--- config.mk ---
export PLATFORM = asap7
export DESIGN_NAME = cc1200_spi_arbiter
export DESIGN_NICKNAME = d
export VERILOG_FILES = /design/src/rtl/cc1200_spi_arbiter.sv
export SDC_FILE = /design/constraint.sdc
export NUM_CORES = 1
export LEC_CHECK = 0
export CORE_ASPECT_RATIO = 1.4
export CORE_UTILIZATION = 65
export CORNER = BC
export CTS_BUF_LIST = BUFx4_ASAP7_75t_R
export CTS_CLUSTER_DIAMETER = 10
export DETAILED_ROUTE_END_ITERATION = 16
export DONT_BUFFER_PORTS = 1
export GPL_ROUTABILITY_DRIVEN = 1
export GPL_TIMING_DRIVEN = 1
export PLACE_DENSITY = 0.93
export SETUP_SLACK_MARGIN = 50.0
export SYNTH_ARGS = -nofsm -noshare
export SYNTH_HDL_FRONTEND = slang
export SYNTH_SLANG_ARGS = --single-unit
export TNS_END_PERCENT = 30
--- constraint.sdc ---
# times in ps, capacitances in fF
create_clock -name clk -period 290 [get_ports clk]
set_clock_uncertainty 20 [all_clocks]
set_input_delay 0 -clock clk [delete_from_list [all_inputs] [get_ports clk]]
set_output_delay 0 -clock clk [all_outputs]
set_load 0.5 [all_outputs]
--- src/rtl/cc1200_spi_arbiter.sv ---
// cc1200_spi_arbiter: two-requester CC1200 single-register SPI master.
// Arbitrates req0/req1, then runs one CS_n-framed transaction per grant:
// CHIP_RDYn wait, header, optional extended-address byte, data byte.
// Optional build macro CC1200_ARB_FIXED_PRIO_EN: requester 0 always wins a
// simultaneous request (round-robin when undefined).
module cc1200_spi_arbiter #(
  parameter int CLK_DIV  = 4,
  parameter int RDY_TO   = 1023,
  parameter int CS_SETUP = 2
) (
  input  logic        clk,
  input  logic        rstn,
  input  logic [1:0]  req_valid,
  output logic [1:0]  req_ready,
  input  logic [1:0]  req_rw,
  input  logic [31:0] req_addr,
  input  logic [15:0] req_wdata,
  output logic        rsp_valid,
  output logic        rsp_id,
  output logic [7:0]  rsp_status,
  output logic [7:0]  rsp_rdata,
  output logic        rsp_timeout,
  output logic        busy,
  output logic        SCLK,
  output logic        MOSI,
  input  logic        MISO,
  output logic        CS_n
);

  typedef enum logic [2:0] {
    S_IDLE, S_GRANT, S_CS_LO, S_WAIT_RDY, S_SHIFT, S_CS_HOLD, S_DONE, S_GAP
  } state_t;

  localparam logic [15:0] DIV_LAST   = 16'(CLK_DIV - 1);
  localparam logic [15:0] RDY_LAST   = 16'(RDY_TO - 1);
  localparam logic [15:0] SETUP_LAST = 16'(CS_SETUP - 1);

  state_t      r_state;
  logic        r_gnt;
  logic [1:0]  r_req_ready;
  logic        r_ext;
  logic [23:0] r_tx;
  logic [23:0] r_rx;
  logic [15:0] r_cnt;
  logic [4:0]  r_bit;
  logic        r_cs_n;
  logic        r_sclk;
  logic        r_mosi;
  logic        r_busy;
  logic        r_rsp_valid;
  logic        r_rsp_id;
  logic [7:0]  r_rsp_status;
  logic [7:0]  r_rsp_rdata;
  logic        r_rsp_timeout;
  logic        r_miso_s1;
  logic        r_miso_s2;
`ifndef CC1200_ARB_FIXED_PRIO_EN
  logic        r_last_grant;
`endif

  logic        w_pick;
  logic        w_rw;
  logic [15:0] w_addr;
  logic [7:0]  w_wdata;
  logic        w_ext;
  logic [7:0]  w_hdr;
  logic [7:0]  w_data;
  logic [23:0] w_tx;

  // Arbitration choice for the next grant (0 = req0, 1 = req1)
  always_comb begin
`ifdef CC1200_ARB_FIXED_PRIO_EN
    w_pick = ~req_valid[0];
`else
    if (&req_valid) w_pick = ~r_last_grant;
    else            w_pick = ~req_valid[0];
`endif
  end

  // Byte stream of the granted request, MSB-first and left-aligned
  always_comb begin
    w_rw    = r_gnt ? req_rw[1]         : req_rw[0];
    w_addr  = r_gnt ? req_addr[31:16]   : req_addr[15:0];
    w_wdata = r_gnt ? req_wdata[15:8]   : req_wdata[7:0];
    w_ext   = (w_addr[15:8] == 8'h2F);
    w_hdr   = {w_rw, 1'b0, (w_ext ? 6'h2F : w_addr[5:0])};
    w_data  = w_rw ? 8'h00 : w_wdata;
    w_tx    = w_ext ? {w_hdr, w_addr[7:0], w_data} : {w_hdr, w_data, 8'h00};
  end

  // Two-flop synchroniser for MISO (idles high)
  always_ff @(posedge clk or negedge rstn) begin
    if (!rstn) begin
      r_miso_s1 <= 1'b1;
      r_miso_s2 <= 1'b1;
    end else begin
      r_miso_s1 <= MISO;
      r_miso_s2 <= r_miso_s1;
    end
  end

  // Transaction FSM with registered pin and handshake outputs
  always_ff @(posedge clk or negedge rstn) begin
    if (!rstn) begin
      r_state       <= S_IDLE;
      r_gnt         <= 1'b0;
      r_req_ready   <= '0;
      r_ext         <= 1'b0;
      r_tx          <= '0;
      r_rx          <= '0;
      r_cnt         <= '0;
      r_bit         <= '0;
      r_cs_n        <= 1'b1;
      r_sclk        <= 1'b0;
      r_mosi        <= 1'b0;
      r_busy        <= 1'b0;
      r_rsp_valid   <= 1'b0;
      r_rsp_id      <= 1'b0;
      r_rsp_status  <= '0;
      r_rsp_rdata   <= '0;
      r_rsp_timeout <= 1'b0;
`ifndef CC1200_ARB_FIXED_PRIO_EN
      r_last_grant  <= 1'b1;
`endif
    end else begin
      case (r_state)
        S_IDLE: begin
          if (|req_valid) begin
            r_gnt       <= w_pick;
            r_req_ready <= w_pick ? 2'b10 : 2'b01;
            r_state     <= S_GRANT;
          end
        end
        S_GRANT: begin
          r_req_ready  <= '0;
`ifndef CC1200_ARB_FIXED_PRIO_EN
          r_last_grant <= r_gnt;
`endif
          r_ext        <= w_ext;
          r_tx         <= w_tx;
          r_rx         <= '0;
          r_busy       <= 1'b1;
          r_cs_n       <= 1'b0;
          r_cnt        <= '0;
          r_state      <= S_CS_LO;
        end
        S_CS_LO: begin
          if (r_cnt == SETUP_LAST) begin
            r_cnt   <= '0;
            r_state <= S_WAIT_RDY;
          end else begin
            r_cnt <= r_cnt + 16'd1;
          end
        end
        S_WAIT_RDY: begin
          if (!r_miso_s2) begin
            r_mosi  <= r_tx[23];
            r_tx    <= {r_tx[22:0], 1'b0};
            r_cnt   <= '0;
            r_bit   <= '0;
            r_state <= S_SHIFT;
          end else if (r_cnt == RDY_LAST) begin
            r_cs_n        <= 1'b1;
            r_rsp_valid   <= 1'b1;
            r_rsp_id      <= r_gnt;
            r_rsp_status  <= '0;
            r_rsp_rdata   <= '0;
            r_rsp_timeout <= 1'b1;
            r_state       <= S_DONE;
          end else begin
            r_cnt <= r_cnt + 16'd1;
          end
        end
        S_SHIFT: begin
          if (r_cnt == DIV_LAST) begin
            r_cnt <= '0;
            if (!r_sclk) begin
              r_sclk <= 1'b1;
              r_rx   <= {r_rx[22:0], r_miso_s2};
            end else begin
              r_sclk <= 1'b0;
              // Next MOSI bit is launched on the falling edge, i.e. a half-period ahead of its rising edge
              if (r_bit == (r_ext ? 5'd23 : 5'd15)) begin
                r_state <= S_CS_HOLD;
              end else begin
                r_bit  <= r_bit + 5'd1;
                r_mosi <= r_tx[23];
                r_tx   <= {r_tx[22:0], 1'b0};
              end
            end
          end else begin
            r_cnt <= r_cnt + 16'd1;
          end
        end
        S_CS_HOLD: begin
          if (r_cnt == DIV_LAST) begin
            r_cs_n        <= 1'b1;
            r_mosi        <= 1'b0;
            r_rsp_valid   <= 1'b1;
            r_rsp_id      <= r_gnt;
            r_rsp_status  <= r_ext ? r_rx[23:16] : r_rx[15:8];
            r_rsp_rdata   <= r_rx[7:0];
            r_rsp_timeout <= 1'b0;
            r_state       <= S_DONE;
          end else begin
            r_cnt <= r_cnt + 16'd1;
          end
        end
        S_DONE: begin
          r_rsp_valid <= 1'b0;
          r_cnt       <= '0;
          r_state     <= S_GAP;
        end
        S_GAP: begin
          if (r_cnt == DIV_LAST) begin
            r_busy  <= 1'b0;
            r_state <= S_IDLE;
          end else begin
            r_cnt <= r_cnt + 16'd1;
          end
        end
        default: r_state <= S_IDLE;
      endcase
    end
  end

  assign req_ready   = r_req_ready;
  assign rsp_valid   = r_rsp_valid;
  assign rsp_id      = r_rsp_id;
  assign rsp_status  = r_rsp_status;
  assign rsp_rdata   = r_rsp_rdata;
  assign rsp_timeout = r_rsp_timeout;
  assign busy        = r_busy;
  assign SCLK        = r_sclk;
  assign MOSI        = r_mosi;
  assign CS_n        = r_cs_n;

endmodule
==> reports/results.ini, run 1 <==
[run_status]
outcome = finished, violations left
failing_checks = negative hold slack

[timing]
timing.slew.headroom = 0.508
post-route-period-util = 0.880
report.final.setup_viol = 0
fin_crit_ps = 255
max_clock_freq_mhz = 3920
unrepaired_setup_endpoints_after_global_routing = yes
tightest_slew_ps = 158
final.setup.tns_ps = 0
finalMaxSlewViolations = 0
finalHoldViolations = 2
hold_slack_ps = -6.70

[routing]
wire_per_inst_um = 2.57
routed-wl-m4_um = 380
antenna_violating_nets_post_route = 0
wl_um = 2510
dr_total_vias = 7730
detail_route.wirelength.m2_um = 631
drc = 0
drt-vias-per-instance = 7.90
detail_route.first_pass.iterations = 4
drt-initial-drc-count = 182
m3_wirelength_um = 1370

[cells_and_area]
n_diodes = 0
drive_gt1_frac = 0.393
area_delta_synth_final_pct = 27.7
nNetsFinal = 929
postLayoutCellArea_sq_um = 110

[setup_path]
count_of_cell_instances_traversed_by_the_critical_path = 7
timing.rr.start = r_cnt[8]$_DFFE_PN0P_
crit_path_max_incr_delay_ps = 53
worstSetupEndpoint = r_cnt[14]$_DFFE_PN0P_
cp-start-kind = flop
required_ps = 308
path_buf_inv = 1
worstPathCellList = OR4x1, OR4x1, BUFx3, OR4x1, OR3x1, NAND2x1, AND3x4
critPathCaptureType = flop
cp_slowest_cell = DFFASRHQNx1_ASAP7_75t_R
r2r_slack_ps = 35
worstSetupPathType = flop to flop
worst_setup_path_startpoint = r_cnt[8]$_DFFE_PN0P_
critical-path-top-delay-family = simple AND/OR/NAND/NOR gates
crit-reg2reg-capture = r_cnt[14]$_DFFE_PN0P_
crit_top_cell = OR4x1_ASAP7_75t_R
critical_path_arrival_ps = 274
worstRegToRegCells = 7
worst_path_fanout_max = 4

[cts]
cts-buffers-inserted = 9
cts_max_level = 3
cts_root_buf = BUFx4_ASAP7_75t_R
cts_buffer_depth = 2
tritoncts_clock_tree = done
worstSkewPairLatency_ps = 52
cts_sinks = 102
clk_pin_slew_ps = 23

[global_route]
globalRouteOverflowTotal = 0
grt_first_pass_wirelength_um = 3620
globalRouteTotalUtil = 0.155
grt_max_degree = 103
first_global_vias = 6954
grt_util_m2 = 0.310
grt_most_used_layer = M3
grtUsagem3 = 0.351
grtUsagem4 = 0.0403

[power_and_ir_drop]
power.leakage_uw = 0.0597
pwr-share-seq = 0.274
powerDensity_mw_per_mm2 = 23500
switching_share = 0.445
power.share.combinational = 0.615
power.share.clock = 0.111
net-switching-power_uw = 1150
cell_internal_power_uw = 1430
power.ir.vdd_worst_mv = 8.28

[floorplanning]
coreArea_sq_um = 130
floorplan.io_pins = 80
initial_utilization = 0.658
num_rows = 50
vertical_die_dimension_um = 15.6
dieWidth_um = 11.7
floorplan.die_area_sq_um = 183

[place]
globalplace.congestion = 0.584
placed_area_sq_um = 91.1
io_buffer_count = 0
detailedPlacementHpwl_um = 1160

[synth]
ys_warn_count = 1
share_of_synthesized_area_occupied_by_flip_flops_and_latches = 0.450
synth_top_flop_cell = DFFASRHQNx1_ASAP7_75t_R
synth_area_sq_um = 85.8
synthCells = 587
yosys_register_bits = 102
netlist-cell-type-count = 40
synth_area_per_cell_sq_um = 0.146
synthArstFlopShare = 1.00

[run]
maxCapViolations = 0

[worst_hold_path]
timing.hold.worst.class = primary input to async pin

## stage by stage
stage | util | hold slack, ps | std cells | power [uW] | setup WS (ps)
floorplan | - | -45.8 | 688 | 1860 | 40.8
global placement | 0.698 | -29.9 | 762 | 1910 | 29.3
detailed placement | 0.698 | -29.9 | 762 | 1930 | 25.6
CTS | 0.826 | 1.78 | 962 | 2410 | 37.9
global route | 0.840 | 3.10 | 978 | 2620 | 31.8
finish | 0.840 | -6.70 | 978 | 2580 | 34.8
## worst min-delay path, cell delays in order
cell	delay [ps]
BUFx2_ASAP7_75t_R	10
BUFx2_ASAP7_75t_R	12
BUFx2_ASAP7_75t_R	12
BUFx8_ASAP7_75t_R	15
BUFx2_ASAP7_75t_R	12
BUFx8_ASAP7_75t_R	29
## state kept, by name, indices dropped and copies added (netlist names), 2 cells and up
name	cells
r_rx	24
r_tx	24
r_cnt	16
rsp_rdata	8
rsp_status	8
r_bit	5
r_state	3
req_ready	2
## synthesized netlist by cell type (6+ instances only)
library cell | instances | area (sq um)
OR3x1_ASAP7_75t_R | 59 | 5.16
AOI21x1_ASAP7_75t_R | 19 | 2.22
OA211x2_ASAP7_75t_R | 14 | 1.63
OA21x2_ASAP7_75t_R | 17 | 1.74
OR4x1_ASAP7_75t_R | 11 | 1.12
AND4x1_ASAP7_75t_R | 15 | 1.53
NOR2x1_ASAP7_75t_R | 8 | 0.700
BUFx3_ASAP7_75t_R | 13 | 1.14
OAI21x1_ASAP7_75t_R | 39 | 4.55
DFFASRHQNx1_ASAP7_75t_R | 102 | 38.7
OAI22x1_ASAP7_75t_R | 23 | 3.35
AND2x2_ASAP7_75t_R | 41 | 3.59
BUFx6f_ASAP7_75t_R | 6 | 0.875
OR2x2_ASAP7_75t_R | 6 | 0.525
AO21x1_ASAP7_75t_R | 36 | 3.15
NAND2x1_ASAP7_75t_R | 24 | 2.10
INVx1_ASAP7_75t_R | 56 | 2.45
BUFx2_ASAP7_75t_R | 20 | 1.46
AND3x1_ASAP7_75t_R | 27 | 2.36
## cells in the final DEF (no fill, tap or decap), types with 4 or more instances in the layout
cell	instances
OAI22x1_ASAP7_75t_R	23
DFFASRHQNx1_ASAP7_75t_R	102
OR3x1_ASAP7_75t_R	59
AND2x2_ASAP7_75t_R	40
NAND2x1_ASAP7_75t_R	24
AOI22x1_ASAP7_75t_R	4
BUFx6f_ASAP7_75t_R	10
OA211x2_ASAP7_75t_R	14
AND5x1_ASAP7_75t_R	5
AND3x2_ASAP7_75t_R	5
AND2x4_ASAP7_75t_R	5
AO221x1_ASAP7_75t_R	5
OAI21x1_ASAP7_75t_R	39
OR2x2_ASAP7_75t_R	4
AO21x2_ASAP7_75t_R	4
AOI21x1_ASAP7_75t_R	19
AO21x1_ASAP7_75t_R	35
OR4x1_ASAP7_75t_R	11
BUFx2_ASAP7_75t_R	141
OA22x2_ASAP7_75t_R	4
AND3x4_ASAP7_75t_R	5
TIEHIx1_ASAP7_75t_R	102
XNOR2x2_ASAP7_75t_R	4
BUFx4_ASAP7_75t_R	10
OA21x2_ASAP7_75t_R	17
BUFx3_ASAP7_75t_R	54
BUFx4f_ASAP7_75t_R	4
INVx1_ASAP7_75t_R	56
AND4x1_ASAP7_75t_R	13
NOR2x1_ASAP7_75t_R	7
AND3x1_ASAP7_75t_R	24
## power by group through the flow
stage / combinational, uW / clock (uW) / sequential [uW]
2_1_floorplan: 1160 / 0 / 698
3_3_place_gp: 1180 / 0 / 726
3_5_place_dp: 1210 / 0 / 729
4_1_cts: 1440 / 278 / 697
5_1_grt: 1610 / 295 / 710
6_report: 1580 / 285 / 707
## per-layer routing
layer  up-vias  share of wire
M7           -        0.00080
M6           2              0
M5           2          0.051
M4         131           0.15
M3        1011           0.54
M2        4047           0.25
M1        2537              -
## cell families (layout without fill, tap and decap cells)
group	after synthesis	in the layout	share of synthesized area
flip-flops	102	102	0.450
buffers and inverters	98	285	0.0724
AO/OA/AOI/OAI	165	166	0.222
other	1	102	0.000510
AND/OR/NAND/NOR	214	216	0.242
XOR/XNOR	7	7	0.0131
## worst min path at each step
stage	startpoint	endpoint	slack, ps	cells after the start
2_1_floorplan	rstn	CS_n$_DFFE_PN1P_	-46	0
3_5_place_dp	MISO	r_miso_s1$_DFF_PN1_	-30	0
3_3_place_gp	MISO	r_miso_s1$_DFF_PN1_	-30	0
6_report	rstn	r_rx[19]$_DFFE_PN0P_	-7	6
5_1_grt	rstn	r_rx[19]$_DFFE_PN0P_	3	6
4_1_cts	req_addr[19]	r_tx[11]$_DFFE_PN0P_	2	8
## cell type report
class	count	area [sq um]
Multi-Input combinational cell	389	41.7
Tie cell	102	4.46
Clock buffer	10	1.02
Clock inverter	5	0.642
Sequential cell	102	38.7
Fill cell	432	20.9
Inverter	57	2.51
Timing Repair Buffer	213	17.7
Tap cell	100	2.92
## repair_timing
item	in CTS	in global routing
setup buffers	42	12
hold buffers	138	2
setup endpoints to repair	84	77
hold endpoints to repair	131	2
gates cloned	5	2
pin swaps	30	19
Note: power is estimated with default switching activity, not from simulation.
==> run 2, diff against run 1 <==
--- a/constraint.sdc
+++ b/constraint.sdc
@@ -5,2 +5,2 @@
 set_output_delay 0 -clock clk [all_outputs]
-set_load 0.5 [all_outputs]
+set_load 10 [all_outputs]
==> run 2 against run 1 <==
Against the previous run: the run still ends with negative hold slack unresolved; critical path depth rose by 1; sequential share of layout area rose by 0.080 points; wire length fell by 0.76%; via count fell by 1.3%; final area fell by 0.23%; non-clock buffer count fell by 1; cell count fell by 0.10%; clock power barely moved; combinational power rose by 11%; register-to-register slack barely moved; hold slack got worse by 2.5 ps; power rose by 6.7%; largest power group unchanged.
==> reports/results.ini, run 2 (synthesized netlist as in run 1, its figures left out) <==
[cts]
cts-buffers-inserted = 9
tritoncts_clock_tree = done
worstSkewPairLatency_ps = 51
cts_buffer_depth = 2
cts_sinks = 102
cts_max_level = 3
clk_pin_slew_ps = 24
cts_root_buf = BUFx4_ASAP7_75t_R

[cells_and_area]
nNetsFinal = 927
final_cell_count_no_fill = 977
drive_gt1_frac = 0.393
postLayoutCellArea_sq_um = 109
n_diodes = 0
layout_common_cells = BUFx2_ASAP7_75t_R, DFFASRHQNx1_ASAP7_75t_R, TIEHIx1_ASAP7_75t_R
mostFrequentLayoutCell = BUFx2_ASAP7_75t_R
area_delta_synth_final_pct = 27.4
fillCellCount = 419
layout_top_registers = r_rx x24, r_tx x24, r_cnt x16

[timing]
final.setup.tns_ps = 0
finalMaxSlewViolations = 0
report.final.setup_viol = 0
post-route-period-util = 0.883
hold_slack_ps = -9.24
timing.slew.headroom = 0.154
tightest_slew_ps = 271
unrepaired_setup_endpoints_after_global_routing = yes
finalHoldViolations = 5
max_clock_freq_mhz = 3900
fin_crit_ps = 256

[floorplanning]
vertical_die_dimension_um = 15.6
initial_utilization = 0.658
num_rows = 50
floorplan.io_pins = 80
floorplan.die_area_sq_um = 183
coreArea_sq_um = 130
dieWidth_um = 11.7

[setup_path]
required_ps = 308
critical_path_arrival_ps = 274
worstRegToRegCells = 8
critPathCaptureType = flop
cp-start-kind = flop
crit_path_max_incr_delay_ps = 56
cp_slowest_cell = DFFASRHQNx1_ASAP7_75t_R
r2r_slack_ps = 34
timing.rr.start = r_cnt[1]$_DFFE_PN0P_
critical-path-top-delay-family = simple AND/OR/NAND/NOR gates
crit_top_cell = BUFx3_ASAP7_75t_R
worstPathCellList = BUFx3, INVx2, AND3x1, AND5x2, BUFx3, OR3x1, BUFx3, AND3x2
worstSetupPathType = flop to flop
path_buf_inv = 4
crit-reg2reg-capture = r_cnt[13]$_DFFE_PN0P_
worst_path_fanout_max = 8

[routing]
antenna_violating_nets_post_route = 0
dr_total_vias = 7626
drc = 0
drt-initial-drc-count = 253
routed-wl-m4_um = 394
wire_per_inst_um = 2.55
wl_um = 2490
drt-vias-per-instance = 7.81
detail_route.first_pass.iterations = 4
detail_route.wirelength.m2_um = 608
m3_wirelength_um = 1320

[global_route]
first_global_vias = 6711
grt_first_pass_wirelength_um = 3500
globalRouteTotalUtil = 0.151
grt_max_degree = 103
globalRouteOverflowTotal = 0

[place]
detailedPlacementHpwl_um = 1160
globalplace.congestion = 0.594
io_buffer_count = 0
placed_area_sq_um = 91.2
cell_count_after_placement = 763

[worst_hold_path]
timing.hold.worst.class = primary input to async pin

[power_and_ir_drop]
powerDensity_mw_per_mm2 = 25200
power.total_uw = 2750
power.leakage_uw = 0.0587
power.ir.vdd_worst_mv = 9.49

[run_status]
failing_checks = negative hold slack
outcome = finished, violations left

[run]
maxCapViolations = 0

run 2: cell types whose count changed in the layout (fill, tap and decap cells not counted), moves of 2 or more:
cell,previous run,this run
BUFx2_ASAP7_75t_R,141,138
INVx2_ASAP7_75t_R,2,5
INVx1_ASAP7_75t_R,56,54
AND3x2_ASAP7_75t_R,5,3
BUFx3_ASAP7_75t_R,54,58
run 2: metrics by stage:
stage          hold WS (ps)  utilization  worst slack (ps)
2_1_floorplan         -45.8            -              40.8
6_report              -9.24        0.838              33.9
5_1_grt                2.66        0.838              33.6
3_5_place_dp          -29.9        0.699              25.5
3_3_place_gp          -29.9        0.699              29.1
4_1_cts               0.406        0.820              41.2
run 2: power by group:
group / switching [uW] / internal, uW
Sequential: 113 / 598
Combinational: 982 / 771
Clock: 196 / 90.6
run 2: timing repair:
action | 4_1_cts | 5_1_grt
hold endpoints to repair | 131 | 0
setup buffers | 34 | 20
endpoints found under the setup margin | 85 | 73
pin swaps | 26 | 18
hold buffers | 140 | 0
gates cloned | 4 | 0
run 2: final cells by class:
| type | instances | area (sq um) | share of cell area |
|---|---|---|---|
| timing repair buffer | 212 | 17.4 | 0.159 |
| clock buffer | 9 | 0.919 | 0.00840 |
| inverter | 57 | 2.54 | 0.0232 |
| sequential | 102 | 38.7 | 0.354 |
| tie | 102 | 4.46 | 0.0408 |
| tap | 100 | 2.92 | 0.0267 |
| clock inverter | 7 | 0.802 | 0.00733 |
| multi-input combinational | 388 | 41.7 | 0.381 |
run 2: worst min-delay path, stage by stage:
cell               delay [ps]
BUFx2_ASAP7_75t_R          10
BUFx2_ASAP7_75t_R          11
BUFx2_ASAP7_75t_R          12
BUFx8_ASAP7_75t_R          15
BUFx2_ASAP7_75t_R          12
BUFx8_ASAP7_75t_R          25
run 2: worst max path at each step:
stage                              start               endpoint  slack, ps  depth (start not counted)
finish              r_cnt[1]$_DFFE_PN0P_  r_cnt[13]$_DFFE_PN0P_         34                          8
floorplan           r_cnt[7]$_DFFE_PN0P_  r_cnt[15]$_DFFE_PN0P_         41                          6
global route        r_cnt[4]$_DFFE_PN0P_    r_tx[0]$_DFFE_PN0P_         34                          6
global placement    r_cnt[9]$_DFFE_PN0P_  r_cnt[13]$_DFFE_PN0P_         29                          6
CTS                 r_cnt[2]$_DFFE_PN0P_   r_tx[14]$_DFFE_PN0P_         41                          5
detailed placement  r_cnt[4]$_DFFE_PN0P_    r_tx[7]$_DFFE_PN0P_         25                          6
run 2: layer usage:
metal / up-vias / track usage / share of wire
M1: 2530 / - / -
M7: - / 0 / 0
M3: 1000 / 0.334 / 0.53
M5: 0 / 0.0620 / 0.067
M4: 145 / 0.0341 / 0.16
M2: 3951 / 0.306 / 0.24
M6: 0 / 0 / 0
==> run 3, diff against run 2 <==
- REMOVE_ABC_BUFFERS: unset -> 1
- clock period: 290 -> 285 ps (I/O delays scaled with it)
==> run 3 against run 2 <==
Against the previous run: the run still ends with negative hold slack unresolved; via count rose by 5.9%; first-iteration DRC count is 19% higher; global-route usage up 0.95 points; sequential share of layout area down 0.19 points; combinational power increased by 3%; setup slack lost 4.5 ps; wire length rose by 8.1%; sequential power increased by 2%; register-to-register slack got worse by 4 ps; sequential cell count unchanged; non-clock buffer count unchanged; clock power down 3%; critical endpoint is now r_tx[8]$_DFFE_PN0P_.
==> reports/results.ini, run 3 (synthesized netlist as in run 1, its figures left out) <==
[run_status]
outcome = finished, violations left
failing_checks = negative hold slack

[cells_and_area]
layout_common_cells = BUFx2_ASAP7_75t_R, DFFASRHQNx1_ASAP7_75t_R, TIEHIx1_ASAP7_75t_R
final_cell_count_no_fill = 980
area_delta_synth_final_pct = 28.1
nNetsFinal = 930
n_diodes = 0
layout_top_registers = r_rx x24, r_tx x24, r_cnt x16
drive_gt1_frac = 0.399
mostFrequentLayoutCell = BUFx2_ASAP7_75t_R
fillCellCount = 426
post-route-util = 0.842

[cts]
cts_root_buf = BUFx4_ASAP7_75t_R
cts-buffers-inserted = 9
clk_pin_slew_ps = 23
cts_sinks = 102
cts_buffer_depth = 2
cts_max_level = 3
worstSkewPairLatency_ps = 52
tritoncts_clock_tree = done

[setup_path]
worst_path_fanout_max = 6
critical-path-top-delay-family = simple AND/OR/NAND/NOR gates
r2r_slack_ps = 29
worstSetupPathType = flop to flop
worstPathCellList = AND4x1, AND5x2, AND5x2, BUFx6f, BUFx6f, OAI22x1, OAI22x1
cp_slowest_cell = DFFASRHQNx1_ASAP7_75t_R
crit_path_max_incr_delay_ps = 52
critPathCaptureType = flop
required_ps = 302
worst_setup_path_startpoint = r_cnt[8]$_DFFE_PN0P_
crit-reg2reg-capture = r_tx[8]$_DFFE_PN0P_
worstRegToRegCells = 7
timing.rr.start = r_cnt[8]$_DFFE_PN0P_
path_buf_inv = 2
cp-start-kind = flop
critical_path_arrival_ps = 273

[timing]
tightest_slew_ps = 135
hold_slack_ps = -1.32
final.setup.tns_ps = 0
max_clock_freq_mhz = 3910
report.final.setup_viol = 0
fin_crit_ps = 256
finalHoldViolations = 2
unrepaired_setup_endpoints_after_global_routing = yes
post-route-period-util = 0.897
timing.slew.headroom = 0.578
finalMaxSlewViolations = 0

[global_route]
grt_max_degree = 103
grt_first_pass_wirelength_um = 3690
first_global_vias = 6969
globalRouteTotalUtil = 0.161
globalRouteOverflowTotal = 0

[routing]
wire_per_inst_um = 2.75
drt-initial-drc-count = 300
antenna_violating_nets_post_route = 0
drc = 0
detail_route.first_pass.iterations = 4
dr_total_vias = 8074
wl_um = 2690
drt-vias-per-instance = 8.24

[floorplanning]
floorplan.die_area_sq_um = 183
vertical_die_dimension_um = 15.6
num_rows = 50
dieWidth_um = 11.7
floorplan.io_pins = 80
initial_utilization = 0.658
coreArea_sq_um = 130

[power_and_ir_drop]
power.leakage_uw = 0.0599
power.ir.vdd_worst_mv = 8.15
power.total_uw = 2810
powerDensity_mw_per_mm2 = 25500

[run]
maxCapViolations = 0

[worst_hold_path]
timing.hold.worst.class = primary input to async pin

[place]
detailedPlacementHpwl_um = 1210
cell_count_after_placement = 774
globalplace.congestion = 0.584
io_buffer_count = 0

==> run 3: cell types whose count changed in the layout (fill, tap and decap cells not counted), sizes merged <==
cell	delta
NOR2	+2
CKINVDC	-1
OR2	+1
BUF	+1
==> run 3: final cells by class <==
| class | count | area [sq um] | area share |
|---|---|---|---|
| clock buffer | 10 | 1.02 | 0.00928 |
| tap | 100 | 2.92 | 0.0265 |
| clock inverter | 6 | 0.379 | 0.00345 |
| inverter | 57 | 2.57 | 0.0233 |
| sequential | 102 | 38.7 | 0.352 |
| multi-input combinational | 391 | 42.3 | 0.385 |
| tie | 102 | 4.46 | 0.0406 |
| timing repair buffer | 212 | 17.6 | 0.160 |
==> run 3: worst register-to-register path, stage delays in order (launching register included) <==
cell,delay [ps]
DFFASRHQNx1_ASAP7_75t_R,52
AND4x1_ASAP7_75t_R,31
AND5x2_ASAP7_75t_R,40
AND5x2_ASAP7_75t_R,39
BUFx6f_ASAP7_75t_R,21
BUFx6f_ASAP7_75t_R,15
OAI22x1_ASAP7_75t_R,10
OAI22x1_ASAP7_75t_R,14
==> run 3: worst max path at each step <==
| stage | endpoint | slack [ps] | depth (start not counted) |
|---|---|---|---|
| floorplan | r_tx[14]$_DFFE_PN0P_ | -33 | 6 |
| global placement | r_cnt[13]$_DFFE_PN0P_ | 22 | 6 |
| detailed placement | r_tx[14]$_DFFE_PN0P_ | 17 | 5 |
| CTS | r_cnt[14]$_DFFE_PN0P_ | 36 | 7 |
| global route | r_tx[8]$_DFFE_PN0P_ | 28 | 7 |
| finish | r_tx[8]$_DFFE_PN0P_ | 29 | 7 |
==> run 3: timing repair <==
item,4_1_cts,5_1_grt
pin swaps,39,28
endpoints found under the setup margin,89,87
hold buffers,140,1
hold endpoints to repair,131,1
cloned,7,1
setup buffers,25,16
==> run 3: metrics by stage <==
step	worst slack, ps	instance area (sq um)
4_1_cts	36.0	108
2_1_floorplan	-32.9	86.5
3_5_place_dp	17.5	91.9
5_1_grt	27.6	110
6_report	29.4	110
3_3_place_gp	22.3	91.9
==> run 3: power by group <==
part	switching, uW	total, uW	internal [uW]	leakage, uW
logic	1030	1800	770	0.0480
clock network	185	278	92.6	0.000989
registers	118	726	608	0.0109
total	1340	2810	1470	0.0599
==> run 3: per-layer routing <==
metal  wire length, um  global-route usage  up-vias
M1                   -                   -     2539
M2                 627               0.310     4099
M3                1390               0.355     1196
M4                 437              0.0476      226
M5                 219              0.0653        8
M6                   1                   0        6
M7                  13             0.00806        -
